$ cat config.mk
export PLATFORM = asap7
export DESIGN_NAME = irq_pending
export DESIGN_NICKNAME = d
export VERILOG_FILES = /design/src/rtl/irq_pending.sv
export SDC_FILE = /design/constraint.sdc
export NUM_CORES = 1
export LEC_CHECK = 0
export ABC_AREA = 1
export ABC_CLOCK_PERIOD_IN_PS = 171
export BUFFER_PORTS_ARGS = -buffer_cell BUFx4_ASAP7_75t_R
export CORE_MARGIN = 1.5
export CORE_UTILIZATION = 53
export CORNER = BC
export DETAILED_ROUTE_END_ITERATION = 10
export PLACE_DENSITY = 0.84
export SYNTH_ARGS = -nofsm -noshare
export SYNTH_HDL_FRONTEND = slang
export SYNTH_SLANG_ARGS = --single-unit
export TNS_END_PERCENT = 20
$ cat constraint.sdc
# times in ps, capacitances in fF
create_clock -name CLK -period 171 [get_ports CLK]
set_input_delay 8.55 -clock CLK [delete_from_list [all_inputs] [get_ports CLK]]
set_output_delay 8.55 -clock CLK [all_outputs]
set_load 5 [all_outputs]
$ cat src/rtl/irq_pending.sv
// Interrupt pending/arbitration stage: sticky edge-detected pending bits, a software mask,
// and a REQ/ACK/EOI handshake driven by an external priority encoder result.
module irq_pending #(
    parameter int unsigned N_IRQ     = 4,
    parameter int unsigned IDX_WIDTH = $clog2(N_IRQ)
) (
    input  logic                 CLK,
    input  logic                 RST,
    input  logic [N_IRQ-1:0]     IRQ_IN,
    input  logic                 MASK_WE,
    input  logic [N_IRQ-1:0]     MASK_DATA,
    output logic [N_IRQ-1:0]     MASK,
    output logic [N_IRQ-1:0]     PENDING,
    output logic [N_IRQ-1:0]     ACTIVE,
    input  logic [IDX_WIDTH-1:0] ENC_IDX,
    output logic                 IRQ_REQ,
    output logic [IDX_WIDTH-1:0] IRQ_ID,
    input  logic                 IRQ_ACK,
    input  logic                 IRQ_EOI,
    output logic                 IN_SERVICE
);

    typedef enum logic [1:0] {StIdle, StReq, StService} state_e;

    state_e                 r_state;
    state_e                 w_state_next;
    logic [N_IRQ-1:0]       r_prev;
    logic [N_IRQ-1:0]       r_pending;
    logic [N_IRQ-1:0]       r_mask;
    logic [IDX_WIDTH-1:0]   r_irq_id;

    logic [N_IRQ-1:0]       w_edge;
    logic [N_IRQ-1:0]       w_clr;
    logic [N_IRQ-1:0]       w_active;
    logic                   w_ack_taken;
    logic                   w_capture;

    assign w_edge      = IRQ_IN & ~r_prev;
    assign w_active    = r_pending & r_mask;
    assign w_ack_taken = (r_state == StReq) && IRQ_ACK;
    assign w_capture   = (r_state == StIdle) && (w_active != '0);

    always_comb begin
        w_clr = '0;
        if (w_ack_taken) begin
            w_clr[r_irq_id] = 1'b1;
        end
    end

    always_comb begin
        w_state_next = r_state;
        case (r_state)
            StIdle:    if (w_active != '0) w_state_next = StReq;
            StReq:     if (IRQ_ACK)        w_state_next = StService;
            StService: if (IRQ_EOI)        w_state_next = StIdle;
            default:                       w_state_next = StIdle;
        endcase
    end

    // prev resets to all-ones so lines already high at reset release raise no edge
    always_ff @(posedge CLK) begin
        if (RST) begin
            r_state   <= StIdle;
            r_prev    <= '1;
            r_pending <= '0;
            r_mask    <= '0;
            r_irq_id  <= '0;
        end else begin
            r_state   <= w_state_next;
            r_prev    <= IRQ_IN;
            // a new edge on the bit being acknowledged survives the clear
            r_pending <= (r_pending & ~w_clr) | w_edge;
            if (MASK_WE) begin
                r_mask <= MASK_DATA;
            end
            if (w_capture) begin
                r_irq_id <= ENC_IDX;
            end
        end
    end

    assign MASK       = r_mask;
    assign PENDING    = r_pending;
    assign ACTIVE     = w_active;
    assign IRQ_ID     = r_irq_id;
    assign IRQ_REQ    = (r_state == StReq);
    assign IN_SERVICE = (r_state == StService);

endmodule

$ cat asap7_excerpts/config.mk
# Some lines of asap7/config.mk
# A value set with ?= is a default, which the design's own settings replace.
export DONT_USE_CELLS          = *x1p*_ASAP7* *xp*_ASAP7*
export DONT_USE_CELLS          += SDF* ICG*
export IO_PLACER_H             ?= M4
export IO_PLACER_V             ?= M5
export PLACE_DENSITY ?= 0.60
export MIN_ROUTING_LAYER       ?= M2
export MIN_CLK_ROUTING_LAYER   ?= M4
export MAX_ROUTING_LAYER       ?= M7
$ cat asap7_excerpts/tech.lef
# Some lines of asap7/lef/asap7_tech_1x_201209.lef
LAYER M2
  TYPE ROUTING ;
  DIRECTION HORIZONTAL ;
  WIDTH 0.018 ;
  PITCH 0.045 0.036 ;
END M2
LAYER M3
  TYPE ROUTING ;
  DIRECTION VERTICAL ;
  PITCH 0.036 ;
  WIDTH 0.018 ;
END M3
LAYER M4
  TYPE ROUTING ;
  DIRECTION HORIZONTAL ;
  PITCH 0.048 ;
  WIDTH 0.024 ;
END M4
LAYER M5
  TYPE ROUTING ;
  DIRECTION VERTICAL ;
  PITCH 0.048 ;
  WIDTH 0.024 ;
END M5
LAYER M6
  TYPE ROUTING ;
  DIRECTION HORIZONTAL ;
  PITCH 0.064 ;
  WIDTH 0.032 ;
END M6
LAYER M7
  TYPE ROUTING ;
  DIRECTION VERTICAL ;
  PITCH 0.064 ;
  WIDTH 0.032 ;
  TYPE ROUTING ;
  DIRECTION VERTICAL ;
END M7
# Some lines of asap7/lef/asap7sc7p5t_28_R_1x_220121a.lef
SITE asap7sc7p5t
  CLASS CORE ;
  SIZE 0.054 BY 0.270 ;
END asap7sc7p5t
$ cat asap7_excerpts/setRC.tcl
# Some lines of asap7/setRC.tcl
# Resistance in kohm and capacitance in fF, per um of wire. Final timing uses extracted values instead.
set_layer_rc -layer M2 -resistance 4.62311E-02 -capacitance 1.84542E-01
set_layer_rc -layer M3 -resistance 3.63251E-02 -capacitance 1.53955E-01
set_layer_rc -layer M4 -resistance 2.03083E-02 -capacitance 1.89434E-01
set_layer_rc -layer M5 -resistance 1.93005E-02 -capacitance 1.71593E-01
set_layer_rc -layer M6 -resistance 1.18619E-02 -capacitance 1.76146E-01
set_layer_rc -layer M7 -resistance 1.25311E-02 -capacitance 1.47030E-01
set_wire_rc -signal -resistance 3.23151E-02 -capacitance 1.73323E-01
set_wire_rc -clock -resistance 5.13971E-02 -capacitance 1.44549E-01
$ cat asap7_excerpts/cells.lib
/* An excerpt, not the whole library; the values are those that the flow read. Cells: for some kinds
   of gate, the type with the most instances after synthesis (run 1). It also covers part of the
   worst setup path after layout (run 1). Delay tables are given for some arcs of that path, cut to
   the rows and columns near its slews and loads. Units and nominal conditions, the same in each
   file, are given once. Other cells, attributes and tables are omitted. */
/* asap7/lib/NLDM/asap7sc7p5t_INVBUF_RVT_FF_nldm_220122.lib.gz */
library (asap7sc7p5t_INVBUF_RVT_FF_nldm_211120) {
  delay_model : table_lookup;
  capacitive_load_unit (1,ff);
  leakage_power_unit : "1pW";
  time_unit : "1ps";
  voltage_unit : "1V";
  nom_temperature : 0;
  nom_voltage : 0.77;
  operating_conditions (PVT_0P77V_0C) {
    process : 1;
    temperature : 0;
    voltage : 0.77;
  }
  lu_table_template (delay_template_7x7_x1) {
    variable_1 : input_net_transition;
    variable_2 : total_output_net_capacitance;
  }
  cell (BUFx4_ASAP7_75t_R) {
    area : 0.10206;
    pin (Y) {
      direction : output;
      function : "A";
      timing () {
        related_pin : "A";
        timing_sense : positive_unate;
        timing_type : combinational;
        cell_fall (delay_template_7x7_x1) {
          index_1 ("5, 10, 20");
          index_2 ("2.88, 5.76");
          values ( \
            "18.9473, 21.5124", \
            "20.4529, 23.065", \
            "23.9217, 26.5185" \
          );
        }
      }
    }
    pin (A) {
      direction : input;
      capacitance : 0.581966;
    }
  }
  cell (INVx1_ASAP7_75t_R) {
    area : 0.04374;
    leakage_power () {
      value : 32.6162;
    }
    pin (Y) {
      direction : output;
      function : "!A";
    }
    pin (A) {
      direction : input;
      capacitance : 0.683716;
    }
  }
  cell (INVx2_ASAP7_75t_R) {
    area : 0.05832;
    pin (Y) {
      direction : output;
      function : "!A";
      timing () {
        related_pin : "A";
        timing_sense : negative_unate;
        timing_type : combinational;
        cell_fall (delay_template_7x7_x1) {
          index_1 ("20, 40");
          index_2 ("2.88, 5.76");
          values ( \
            "9.84565, 14.151", \
            "12.6278, 18.3764" \
          );
        }
      }
    }
    pin (A) {
      direction : input;
      capacitance : 1.32045;
    }
  }
}
/* asap7/lib/NLDM/asap7sc7p5t_OA_RVT_FF_nldm_211120.lib.gz */
library (asap7sc7p5t_OA_RVT_FF_nldm_211120) {
  cell (OA21x2_ASAP7_75t_R) {
    area : 0.10206;
    leakage_power () {
      value : 118.393;
    }
    pin (Y) {
      direction : output;
      function : "(A1 * B) + (A2 * B)";
    }
    pin (A1) {
      direction : input;
      capacitance : 0.618357;
    }
    pin (A2) {
      direction : input;
      capacitance : 0.64849;
    }
    pin (B) {
      direction : input;
      capacitance : 0.636321;
    }
  }
}
/* asap7/lib/NLDM/asap7sc7p5t_SIMPLE_RVT_FF_nldm_211120.lib.gz */
library (asap7sc7p5t_SIMPLE_RVT_FF_nldm_250407) {
  lu_table_template (delay_template_7x7) {
    variable_1 : input_net_transition;
    variable_2 : total_output_net_capacitance;
  }
  cell (AND2x2_ASAP7_75t_R) {
    area : 0.08748;
    pin (Y) {
      direction : output;
      function : "(A * B)";
      timing () {
        related_pin : "A";
        timing_sense : positive_unate;
        timing_type : combinational;
        cell_fall (delay_template_7x7) {
          index_1 ("10, 20");
          index_2 ("1.44, 2.88, 5.76");
          values ( \
            "16.4898, 18.7461, 22.5859", \
            "19.8157, 22.0731, 25.917" \
          );
        }
      }
    }
    pin (A) {
      direction : input;
      capacitance : 0.565527;
    }
    pin (B) {
      direction : input;
      capacitance : 0.577011;
    }
  }
}
/* asap7/lib/NLDM/asap7sc7p5t_SEQ_RVT_FF_nldm_220123.lib */
library (asap7sc7p5t_SEQ_RVT_FF_nldm_220123) {
  lu_table_template (delay_template_7x7) {
    variable_1 : input_net_transition;
    variable_2 : total_output_net_capacitance;
  }
  cell (DFFHQNx1_ASAP7_75t_R) {
    area : 0.2916;
    leakage_power () {
      value : 150.698;
    }
    pin (QN) {
      direction : output;
      function : "IQN";
      timing () {
        related_pin : "CLK";
        timing_sense : non_unate;
        timing_type : rising_edge;
        cell_rise (delay_template_7x7) {
          index_1 ("20, 40");
          index_2 ("1.44, 2.88, 5.76");
          values ( \
            "41.225, 46.6707, 55.7888", \
            "44.9369, 50.3807, 59.4977" \
          );
        }
      }
    }
    pin (CLK) {
      direction : input;
      capacitance : 0.52201;
    }
    pin (D) {
      direction : input;
      capacitance : 0.62135;
    }
    ff (IQN,IQNN) {
      clocked_on : "CLK";
      next_state : "!D";
    }
  }
}
# Word level (Yosys, flattened, before mapping)
# Cells that the tools add are included.
# Widths: inputs -> output; s select.
# totals
register_bits	16
in_bits	15
out_inout_bits	16
# op_classes
magnitude_cmp	2
eq_ne	5
n_mux	7
n_bitwise	6
reduce_logical	6
# ops
operator	n
$and 4x4->4	3
$not 4->4	2
$mux 2	3
$pmux 2 s3	1
$mux 4	1
$ne 2x1->1 const B	2
$or 4x4->4	1
$reduce_bool 4->1	1
$logic_and 1x1->1	3
$lt 2x3->1 const B	1
$reduce_and 3->1	1
$demux 1 s2	1
$eq 2x1->1 const B	1
$eq 2x2->1 const B	1
$ge 2x1->1 const B	1
$logic_not 2->1	1
$ne 2x2->1 const B	1
$mux 1	1

# Depth between registers and ports, before layout
# Gate-level depths: netlist (run 1).
# logic_depth
depth_word	8
ltp_mapped	6
mapped_depth_nobuf	6

# Least setup slack after synthesis (run 1)
# No wires, ideal clock.
# synth_path
path_kind	reg2reg
start	register r_pending[3], in the netlist PENDING[3]
end	register r_irq_id[0], in the netlist IRQ_ID[0]
setup_time_ps	15.4
arrival_time_ps	113.4
required_time_ps	155.6
slack_ps	42.2
stages_incl_launch_ff	7
period_less_slack_ps	128.8
cell_sequence	DFFHQNx1 > NOR2x2 > NOR2x2 > INVx2 > OAI21x1 > NOR2x1 > NOR2x2
# synth_via
elab_chain_len	3
# synth_rtl
element	line_no	text
from (decl)	28	logic [N_IRQ-1:0] r_pending;
from (signal assigned)	72	r_pending <= (r_pending & ~w_clr) | w_edge;
$and 4x4->4	39	assign w_active = r_pending & r_mask;
named net ACTIVE[3]	14	output logic [N_IRQ-1:0] ACTIVE,
$reduce_bool 4->1	41	assign w_capture = (r_state == StIdle) && (w_active != '0);
$logic_and 1x1->1	41	
to (signal assigned)	67	r_irq_id <= '0;
to (signal assigned)	77	r_irq_id <= ENC_IDX;
to (decl)	30	logic [IDX_WIDTH-1:0] r_irq_id;
# The timed path passes the listed nets, and every way through them passes these cells.
# A chain may end at the register's enable or synchronous reset.

# Worst setup path after layout (run 1)
# layout_path
start	register r_state[0]
end	output IRQ_REQ
# layout_via
elab_chain_len	1
# layout_rtl
element	line_no	text
from (decl)	25	state_e r_state;
from (signal assigned)	63	r_state <= StIdle;
from (signal assigned)	69	r_state <= w_state_next;
$eq 2x1->1	86	assign IRQ_REQ = (r_state == StReq);
to (decl)	16	output logic IRQ_REQ,
# Every way passes these cells.

# Use of the excerpt's cells after synthesis (run 1)
# synth_cell_usage
cell_type	n	total_area_um2
DFFHQNx1	16	4.666
INVx1	12	0.525
OA21x2	9	0.919
INVx2	5	0.292
AND2x2	3	0.262
other types (10)	40	4.228
total	85	10.891

# Worst setup path after layout (run 1), arc by arc
# Loads are pin plus wire capacitance. Wire resistance can move a delay away from a plain table lookup.
# layout_path_start
path_kind	reg2out
launch_clock_arrival_ps	32.5
# layout_arcs
cell_type	arc	edge_in_out	input_wire_delay_ps	input_transition_ps	fanout	load_fF	cell_delay_ps	t_out_ps
DFFHQNx1	CLK->QN	rise->rise	0.0	21.7	2	2.55	45.6	78.1
INVx2	A->Y	rise->fall	0.2	24.2	4	3.38	11.1	89.4
AND2x2	A->Y	fall->fall	0.2	14.3	1	0.64	16.7	106.3
BUFx4	A->Y	fall->fall	0.0	6.1	1	5.17	21.1	127.4
# layout_path_end
arrival_time_ps	127.9
required_time_ps	162.5
slack_ps	34.6

==> impl_summary.md, run 1 <==
Detailed routing
The via count is 836. The starting DRC count in detailed routing is 21. The count of nets left with antenna violations once routing finished came out at 0. Signal routing reaches up to M5. For this block, the routed nets add up to 228 um of wire. The M2 layer wirelength in the final routing is 83 um. For this run, the detailed router's first-pass iteration total came to 2. In the routed layout, each cell is associated on average with a via count of 5.13. The sum of M4 wire segment lengths after detailed routing is 16 um. After detailed routing, the average wire length per cell comes to 1.40 um. In the detailed route, the total length drawn on M3 is 108 um. The remaining routing DRC violations is 0.

Finish
The final layout contains 147 nets. Leaving out fill and tap cells, the most frequent cell in the layout is BUFx4. Leaving out fill and tap cells, the most frequent cells in the layout are 30 x BUFx4, 16 x DFFHQNx1, 16 x BUFx2. The final cell area excluding filler cells is 16.1 um2. Measured on the finished design, the core utilization comes to 0.829. The share of cells above drive strength 1 is 0.573. The synthesis-to-layout area growth is 47.4%. The repair_antennas step left the layout with diodes totalling 0.

Die
The total core area is 19.4 um2. The die extent in x is 7.53 um. The die covers 56.7 um2. The count of boundary I/O pins is 31.

The initial utilization of the core area, before any placement, comes to 0.562. The chip height is 7.53 um. The number of placement rows is 16.

Job
The reported max-cap violation count is 0.

GRT
The first-pass GRT wire length is 376 um. Entering global routing, the biggest net connects 10 pins. The total track usage is 0.0538. The number of global-route vias before repair came to 869.

The overall overflow remaining after global route is 0.

Yosys
In this run the cell area of the synthesized design comes to 10.9 um2. The count of cell types in the netlist is 15. The warning count from the yosys run is 1. Synthesis inferred 16 register bits. The number of standard cells after synthesis is 85.

The sequential fraction of the synthesis area is 0.428. The average size of a mapped cell is 0.128 um2. The number of nets in the synthesized netlist is 100.

CTS
Post-CTS timing repair inserted 0 buffers for setup. The clock-pin slew on the worst setup and hold paths is 22 ps. Buffers inserted to repair hold after CTS numbered 13.

The number of H-tree levels is 1. The CTS root buffer is BUFx2. The clock tree buffer depth is 2.

The total of cells resized after clock tree synthesis is 0. The number of sinks handled by clock tree synthesis is 16. The clock network latency to the later pin of the worst-skew pair is 33 ps. Buffers inserted during clock tree synthesis total 3. The TritonCTS clock tree is done.

Critical path
Data on the critical path is required at its endpoint by 162 ps. At the worst endpoint, the arrival time is 128 ps. The worst setup path is launched from a register. The startpoint-to-endpoint class of the critical path is reg -> out. In this run the register-to-register setup slack is 45 ps. Along the worst path, the maximum fanout reaches 4. The type of element capturing the critical path is a primary output.

Timing
The headroom to the max-slew limit is 0.876. The achievable frequency is 7.33 GHz. In the finished design, the share of the clock period the worst path needs comes to 0.798.

The post-layout minimum cycle time is 136 ps. The sum of negative setup slack is 0 ps. For the pin with the worst max-slew slack, the measured transition is 39.7 ps.

The setup slack after layout is 34.6 ps. The number of failing hold endpoints at the final stage is 0. The count of endpoints failing setup in the final report is 0. Setup repair after global routing left no endpoint under its margin. The number of max-slew violations in the final report is 0. On the final layout, the worst clock skew is 2.51 ps.

Pwr
The static leakage is 0.00974 uW. The power density over cell area is 20400 nW/um2. The worst-case vdd ir drop is 7.34 mV.

Placement
After detailed placement, the total cell area comes to 14.8 um2. The final estimated routing congestion in global placement is 0.492. The HPWL after detailed placement is 182 um. The count of buffers added on input and output ports is 30. The setup slack after placement is 45.3 ps.

Hold path
The min-delay analysis places its worst path in the category in -> reg.

Outcome
The flow ran to the end, and the final reports show no timing, DRC or antenna violations.
## through the flow
stage | std cells | total power [uW] | hold slack [ps]
finish | 163 | 327 | 5.23
global route | 163 | 335 | 3.38
CTS | 163 | 328 | 4.49
detailed placement | 146 | 241 | 26.0
global placement | 146 | 241 | 26.1
floorplan | 85 | 213 | 11.5
## cell families (layout without fill, tap and decap cells)
kind of cell / Yosys count / count (layout) / synth area share
compound gates: 23 / 23 / 0.224
buf+inv: 18 / 64 / 0.0857
flops: 16 / 16 / 0.428
simple gates: 28 / 28 / 0.262
## layer usage
metal	GRT usage	vias up
M2	0.0981	413
M7	0	-
M1	-	354
M3	0.108	44
M6	0	0
M5	0.0336	0
M4	0.0251	25
## sequential cells by signal, indices dropped and copies added, names as in the netlist
name     count
PENDING      4
r_state      2
IRQ_ID       2
MASK         4
r_prev       4
## worst max-delay path, stage by stage, from the launching register on
cell      delay (ps)
DFFHQNx1          46
INVx2             11
AND2x2            17
BUFx4             21
## synth_stat cells
library cell | number | area [um2]
AND2x2 | 3 | 0.262
AND3x1 | 2 | 0.175
AO21x1 | 5 | 0.437
AOI21x1 | 5 | 0.583
BUFx4f | 1 | 0.117
DFFHQNx1 | 16 | 4.67
INVx1 | 12 | 0.525
INVx2 | 5 | 0.292
NAND2x1 | 5 | 0.437
NOR2x1 | 7 | 0.612
NOR2x2 | 7 | 1.02
OA21x2 | 9 | 0.919
OAI21x1 | 3 | 0.350
OAI22x1 | 1 | 0.146
OR2x2 | 4 | 0.350
## worst paths after layout
path              cells after the start    startpoint          to
setup / recovery                      3    r_state[0]     IRQ_REQ
hold reg to reg                       2     r_prev[2]  PENDING[2]
setup reg to reg                      5    r_state[0]  PENDING[1]
hold / removal                        3  MASK_DATA[0]     MASK[0]
## cell type report
class                   count  area (um2)
inverters                  17       0.816
multi-input cells          51        5.29
repair buffers             43        4.01
flip-flops and latches     16        4.67
clock buffers               4       0.335
fillers                    94        3.31
well taps                  32       0.933
## power breakdown
group	switching [uW]	internal, uW	total (uW)
sequential	10.7	150	160
clock	46.9	37.8	84.7
combinational	38.6	43.1	81.7
total	96.2	231	327
Power figures use the tool's default switching activity.
==> run 2, diff against run 1 <==
Settings changed: ABC_CLOCK_PERIOD_IN_PS 171 to 129, CORE_UTILIZATION 53 to 49, PLACE_DENSITY 0.84 to 0.79.
Clock period 171 ps to 129 ps, I/O delays scaled along.
==> impl_summary.md, run 2 (synthesized netlist as in run 1, its figures left out) <==
Hold path
The depth of the worst hold-timing path is 4. The worst hold-check path type is in -> reg. The launch point of the worst hold path is IRQ_IN[0]. For hold timing, the worst endpoint is PENDING[0].

Detailed routing
For this block, the initial DRC count from the detailed router was 15. The average wire length per cell after detail routing is 1.35 um. For this run, design rule violations remaining after detail routing come to 0.

The ratio of routed vias to standard cells is 4.95. The detailed-routing iteration count for the pre-antenna-repair pass is 2. The post-route antenna net violation count is 0. The total detailed-routing wirelength is 233 um. Summing over every cut layer, the via total after detailed routing is 851.

Die
In this run the count of I/O pins placed on the die edge is 31. The die is 7.71 um tall. The initial core utilization is 0.505. The floorplan die area is 59.5 um2. Row generation in the floorplan step produced 17 rows.

The region available for standard cell placement spans 21.6 um2. The die extent in x is 7.71 um.

Critical path
The worst endpoint data arrival time is 121 ps. In this design, the stage delay of the slowest critical-path cell is 49 ps. The capture instance of the worst register-to-register path is IRQ_ID[1]. The startpoint class of the critical path is a register. The required time reported for the critical path endpoint is 123 ps. The critical path goes through BUFx3 -> INVx2 -> BUFx6f. The buffering stage count on the worst path with inverters included is 3. The family with the most delay on the worst path is flip-flops. The library cell contributing the largest single delay on the critical path is DFFHQNx1. The depth of the worst register-to-register path is 6. The critical path in this run is classified as reg -> out. The worst setup path is captured at a primary output. The startpoint of the worst-slack reg-to-reg timing path is PENDING[0]. The worst register-to-register path has a setup slack of 4 ps. In this run the worst path has a maximum fanout of 3.

Finish
0 antenna diodes ended up in the layout. Excluding fillers, the count of instances in the completed layout stands at 172. The fill cell instance count of the final layout is 112.

Leaving out fill and tap cells, the most frequent cell in the layout is BUFx4. The final net count is 154. Once layout is complete, the utilization of the core stands at 0.790. The storage element area is 4.74 um2.

The library cells used most frequently in the layout, excluding fill and tap cells, are 23 x BUFx4, 16 x BUFx2, 11 x DFFHQNx1. The share of cells above drive strength 1 is 0.652. The area taken by multi-input logic gates is 5.29 um2. The synthesis-to-layout area growth is 56.4%.

GRT
The total track usage is 0.0508. Global routing finished with a remaining overflow of 0. The largest net degree at the start of global routing is 10. The number of global-route vias before repair is 908.

The first-pass GRT wire length is 387 um.

Job
The reported max-cap violation count is 0.

Timing
The achievable frequency is 7.85 GHz. The ratio of final minimum period to clock period is 0.987. The headroom to the max-slew limit is 0.897. The number of failing hold endpoints at the final stage is 0. Setup violations remaining at the end of the flow were counted as 0. The post-layout minimum cycle time is 127 ps. The clock tree skew after final layout is 2.09 ps. Setup repair after global routing could not meet its margin everywhere.

The number of max-slew violations in the final report is 0. At the pin with the least slew margin, the transition time is 32.9 ps.

Pwr
The switching fraction of total power is 0.290. Power spread over the standard cell area amounts to 25900 nW/um2. Of the total power, registers draw 0.483. The static leakage is 0.0113 uW.

The fraction of power consumed by the clock network is 0.249. Across the VDD grid, the largest voltage drop is 9.11 mV. The total design power is 441 uW. The internal cell power is 314 uW. The switching component of the power is 128 uW.

The combinational group share of total power is 0.268.

Placement
Summed over all nets, the half-perimeter wirelength after detailed placement is 189 um. The count of placed standard cells including taps is 151. The final estimated routing congestion in global placement is 0.480. The count of input and output buffers is 30.

CTS
The CTS buffer count is 3. In this run the clock root is driven by a BUFx2. In this run the number of H-tree levels came out at 1. Clock-pin slew was measured on the worst setup and hold paths at 21 ps. The TritonCTS clock tree is done.

The number of sinks handled by clock tree synthesis is 16. In this run the deepest clock path goes through 2 buffers. The clock network latency to the later pin of the worst-skew pair is 32 ps.

Outcome
The flow ran to the end, and the final reports show no timing, DRC or antenna violations.
[run 2: final cells by class]
type / count / area share
timing repair buffer: 50 / 0.283
clock buffer: 4 / 0.0197
multi-input combinational: 51 / 0.311
sequential: 16 / 0.278
tap: 34 / 0.0582
inverter: 17 / 0.0505
[run 2: power by group through the flow]
stage | clock [uW] | combinational [uW] | sequential, uW
2_1_floorplan | 0 | 63.3 | 218
3_5_place_dp | 0 | 103 | 219
3_3_place_gp | 0 | 102 | 219
4_1_cts | 112 | 116 | 213
5_1_grt | 117 | 123 | 214
6_report | 110 | 118 | 213
[run 2: worst min-delay path, delay by kind of cell]
kind                   cells  cell delay [ps]
buffers and inverters      2               28
AOI/OAI and AO/OA          1                7
and+or+nand+nor            1                7
[run 2: worst max-delay path by stage]
| stage | depth (start not counted) | slack (ps) | end | from |
|---|---|---|---|---|
| finish | 3 | 2 | PENDING[2] | PENDING[2] |
| global route | 3 | -3 | PENDING[2] | PENDING[2] |
| CTS | 2 | 0.2 | IRQ_ID[1] | IRQ_ID[1] |
| detailed placement | 6 | 4 | IRQ_ID[1] | PENDING[3] |
| global placement | 6 | 8 | IRQ_ID[0] | PENDING[0] |
| floorplan | 6 | 0.2 | IRQ_ID[0] | PENDING[3] |
[run 2: timing repair]
item                       in CTS  in global routing
setup buffers                   4                  1
setup endpoints to repair       7                 11
pin swaps                       0                  1
hold buffers                   13                  0
hold endpoints to repair       14                  0
gates resized for setup         9                  9
[run 2: routing by layer]
metal	wire, um	track usage	vias to the layer above
M3	107	0.101	42
M2	84	0.0954	421
M6	0	0	0
M7	0	0	-
M5	22	0.0327	0
M1	-	-	368
M4	19	0.0196	20
[run 2: metrics by stage]
stage / setup TNS (ps) / cell area (um2) / hold slack (ps) / setup slack (ps)
after floorplan: 0 / 10.9 / 9.39 / 0.211
after global placement: 0 / 15.1 / 24.1 / 7.55
after detailed placement: 0 / 15.1 / 24.3 / 3.96
after CTS: 0 / 16.8 / 3.28 / 0.229
after global routing: -4.88 / 17.0 / 2.83 / -2.61
final: 0 / 17.0 / 3.65 / 1.67
==> run 3, diff against run 2 <==
--- a/constraint.sdc
+++ b/constraint.sdc
@@ -4,2 +4,2 @@
 set_output_delay 6.45 -clock CLK [all_outputs]
-set_load 5 [all_outputs]
+set_load 1 [all_outputs]
==> impl_summary.md, run 3 (synthesized netlist as in run 1, its figures left out) <==
Finish
From synthesis to final layout, the design area changed by 52.2%. The area taken by multi-input logic gates is 5.29 um2. The share of cells above drive strength 1 is 0.622. The fill cell instance count of the final layout is 123. The most common library cell in the layout ignoring fill and taps is BUFx4. The final cell area excluding filler cells is 16.6 um2.

The final net count is 151. The number of antenna diodes in the final layout is 0. The storage element area is 4.72 um2. In the layout the commonest cells are 29 x BUFx4, 16 x BUFx2, 12 x DFFHQNx1.

Timing
The setup slack after layout is 1.49 ps. Setup repair after global routing could not meet its margin everywhere. The achievable frequency is 7.84 GHz. The post-layout minimum cycle time is 128 ps. Of the available clock period, the critical path in the final layout requires 0.988. On the final layout, the worst clock skew is 2.07 ps.

The tightest hold path in the finished design has a slack of 3.65 ps. The count of endpoints failing setup in the final report is 0. At the pin with the least slew margin, the transition time is 35.9 ps.

The number of failing hold endpoints at the final stage came to 0. The headroom to the max-slew limit is 0.888. The number of max-slew violations in the final report is 0.

Pwr
In this run the static leakage power is 0.0106 uW. The power density over cell area is 25400 nW/um2. Across the VDD grid, the largest voltage drop is 8.83 mV.

Critical path
The startpoint identified for the worst register-to-register timing path is r_state[1]. The startpoint class of the critical path is a register. Traced cell by cell, the critical path runs through INVx2 -> AND2x2 -> BUFx4.

The number of cells on the worst reg-to-reg path is 5. The capture instance of the worst register-to-register path is PENDING[1]. The type of element capturing the critical path is a primary output. The startpoint-to-endpoint class of the critical path is reg -> out.

The setup slack of the worst register-to-register path is 5 ps. Following the worst setup path forward leads to its endpoint at IRQ_REQ. The worst setup path startpoint is r_state[0]. At the worst endpoint, the arrival time is 121 ps. Among all stages on the critical path, the largest delay is contributed by DFFHQNx1. The largest fanout of any net on the critical path is 4. The largest stage delay on the critical path is 45 ps.

The required time reported for the critical path endpoint is 123 ps.

CTS
The clock tree buffer depth is 2. The number of H-tree levels is 1. The CTS root buffer is BUFx2. The CTS buffer count is 3.

The clock-pin slew on the worst setup and hold paths is 21 ps. The clock network latency to the later pin of the worst-skew pair is 32 ps. TritonCTS built the clock tree.

Counting every sink on the clock net gives 16.

Placement
Once detailed placement completed, the half-perimeter wirelength came to 189 um. Input and output buffers added on the ports amount to 30. The final estimated routing congestion in global placement is 0.480. OpenSTA, run right after detailed placement, puts the worst setup slack at 3.96 ps. The cell area after placement is 15.1 um2.

Die
The number of placement rows is 17. For this configuration, the core starts out at a cell density of 0.505. The core region is 21.6 um2.

In this run the count of I/O pins placed on the die edge is 31. The die extent in x is 7.71 um. The die covers 59.5 um2. In this run the vertical extent of the chip is 7.71 um.

Detailed routing
The average wire length per cell after detail routing is 1.35 um. In the routed design, unresolved DRC markers number 0. The total detailed-routing wirelength is 228 um. The via count is 847. The M2 layer wirelength in the final routing is 80 um. In the detailed route, the total length drawn on M4 is 21 um. The detail route stage leaves a number of antenna-violating nets equal to 0. The first TritonRoute pass finished after 2 iterations.

Summed over all nets, wire length on M3 after detailed routing comes to 103 um. The ratio of routed vias to standard cells is 5.01. After the first detailed-routing iteration, the DRC count stood at 15.

GRT
The number of global-route vias before repair is 905. Entering global routing, the biggest net connects 10 pins. Across every metal layer, demand over resource in global routing totals 0.0506. The first global-routing pass estimated 385 um of wire. The overall overflow remaining after global route is 0.

Outcome
The run finished with clean final reports.

Hold path
The tightest min-delay check is of the in -> reg type.

Job
The tool flagged a number of max-cap violations equal to 0.
[run 3: cell types whose count changed in the layout (fill, tap and decap cells not counted), sizes merged]
cell	previous run	this run
BUF	54	51
[run 3: what timing repair did]
item	4_1_cts	5_1_grt
hold buffers	13	0
setup buffers	2	0
hold endpoints to repair	14	0
resized for setup	2	5
setup endpoints to repair	3	7
[run 3: layer usage]
metal  GRT usage  vias to the layer above  part of all wire
M1             -                      362                 -
M2        0.0942                      417              0.35
M3         0.100                       48              0.45
M4        0.0203                       20             0.092
M5        0.0342                        0             0.096
M6             0                        0                 0
M7             0                        -                 0
[run 3: worst max-delay path, delay by kind of cell, from the launching register on]
kind / cells / cell delay (ps)
flip-flops: 1 / 45
buffers and inverters: 2 / 28
AND/OR/NAND/NOR: 1 / 16
[run 3: worst min-delay path by stage]
stage,startpoint,endpoint,slack [ps],cells past startpoint
after global placement,RST,PENDING[3],24,2
after detailed placement,RST,PENDING[1],24,2
after CTS,IRQ_IN[2],PENDING[2],3,4
after global routing,IRQ_IN[0],PENDING[0],3,4
after floorplan,IRQ_IN[0],PENDING[0],9,2
final,IRQ_IN[0],PENDING[0],4,4
[run 3: layout make-up]
cell class / instances / area share
sequential: 16 / 0.285
multi-input combinational: 51 / 0.319
clock buffer: 4 / 0.0202
tap: 34 / 0.0598
inverter: 17 / 0.0501
timing repair buffer: 47 / 0.266
[run 3: where the power goes]
part / switching [uW] / total (uW) / internal (uW)
registers: 13.4 / 213 / 200
clock network: 60.0 / 110 / 50.1
logic: 38.7 / 98.3 / 59.6
[run 3: per-stage QoR]
step / TNS, ps / util / cells / total power (uW)
global route: -5.44 / 0.769 / 169 / 433
global placement: 0 / 0.700 / 151 / 307
finish: 0 / 0.769 / 169 / 422
CTS: 0 / 0.765 / 169 / 422
detailed placement: 0 / 0.700 / 151 / 308
floorplan: 0 / - / 85 / 268
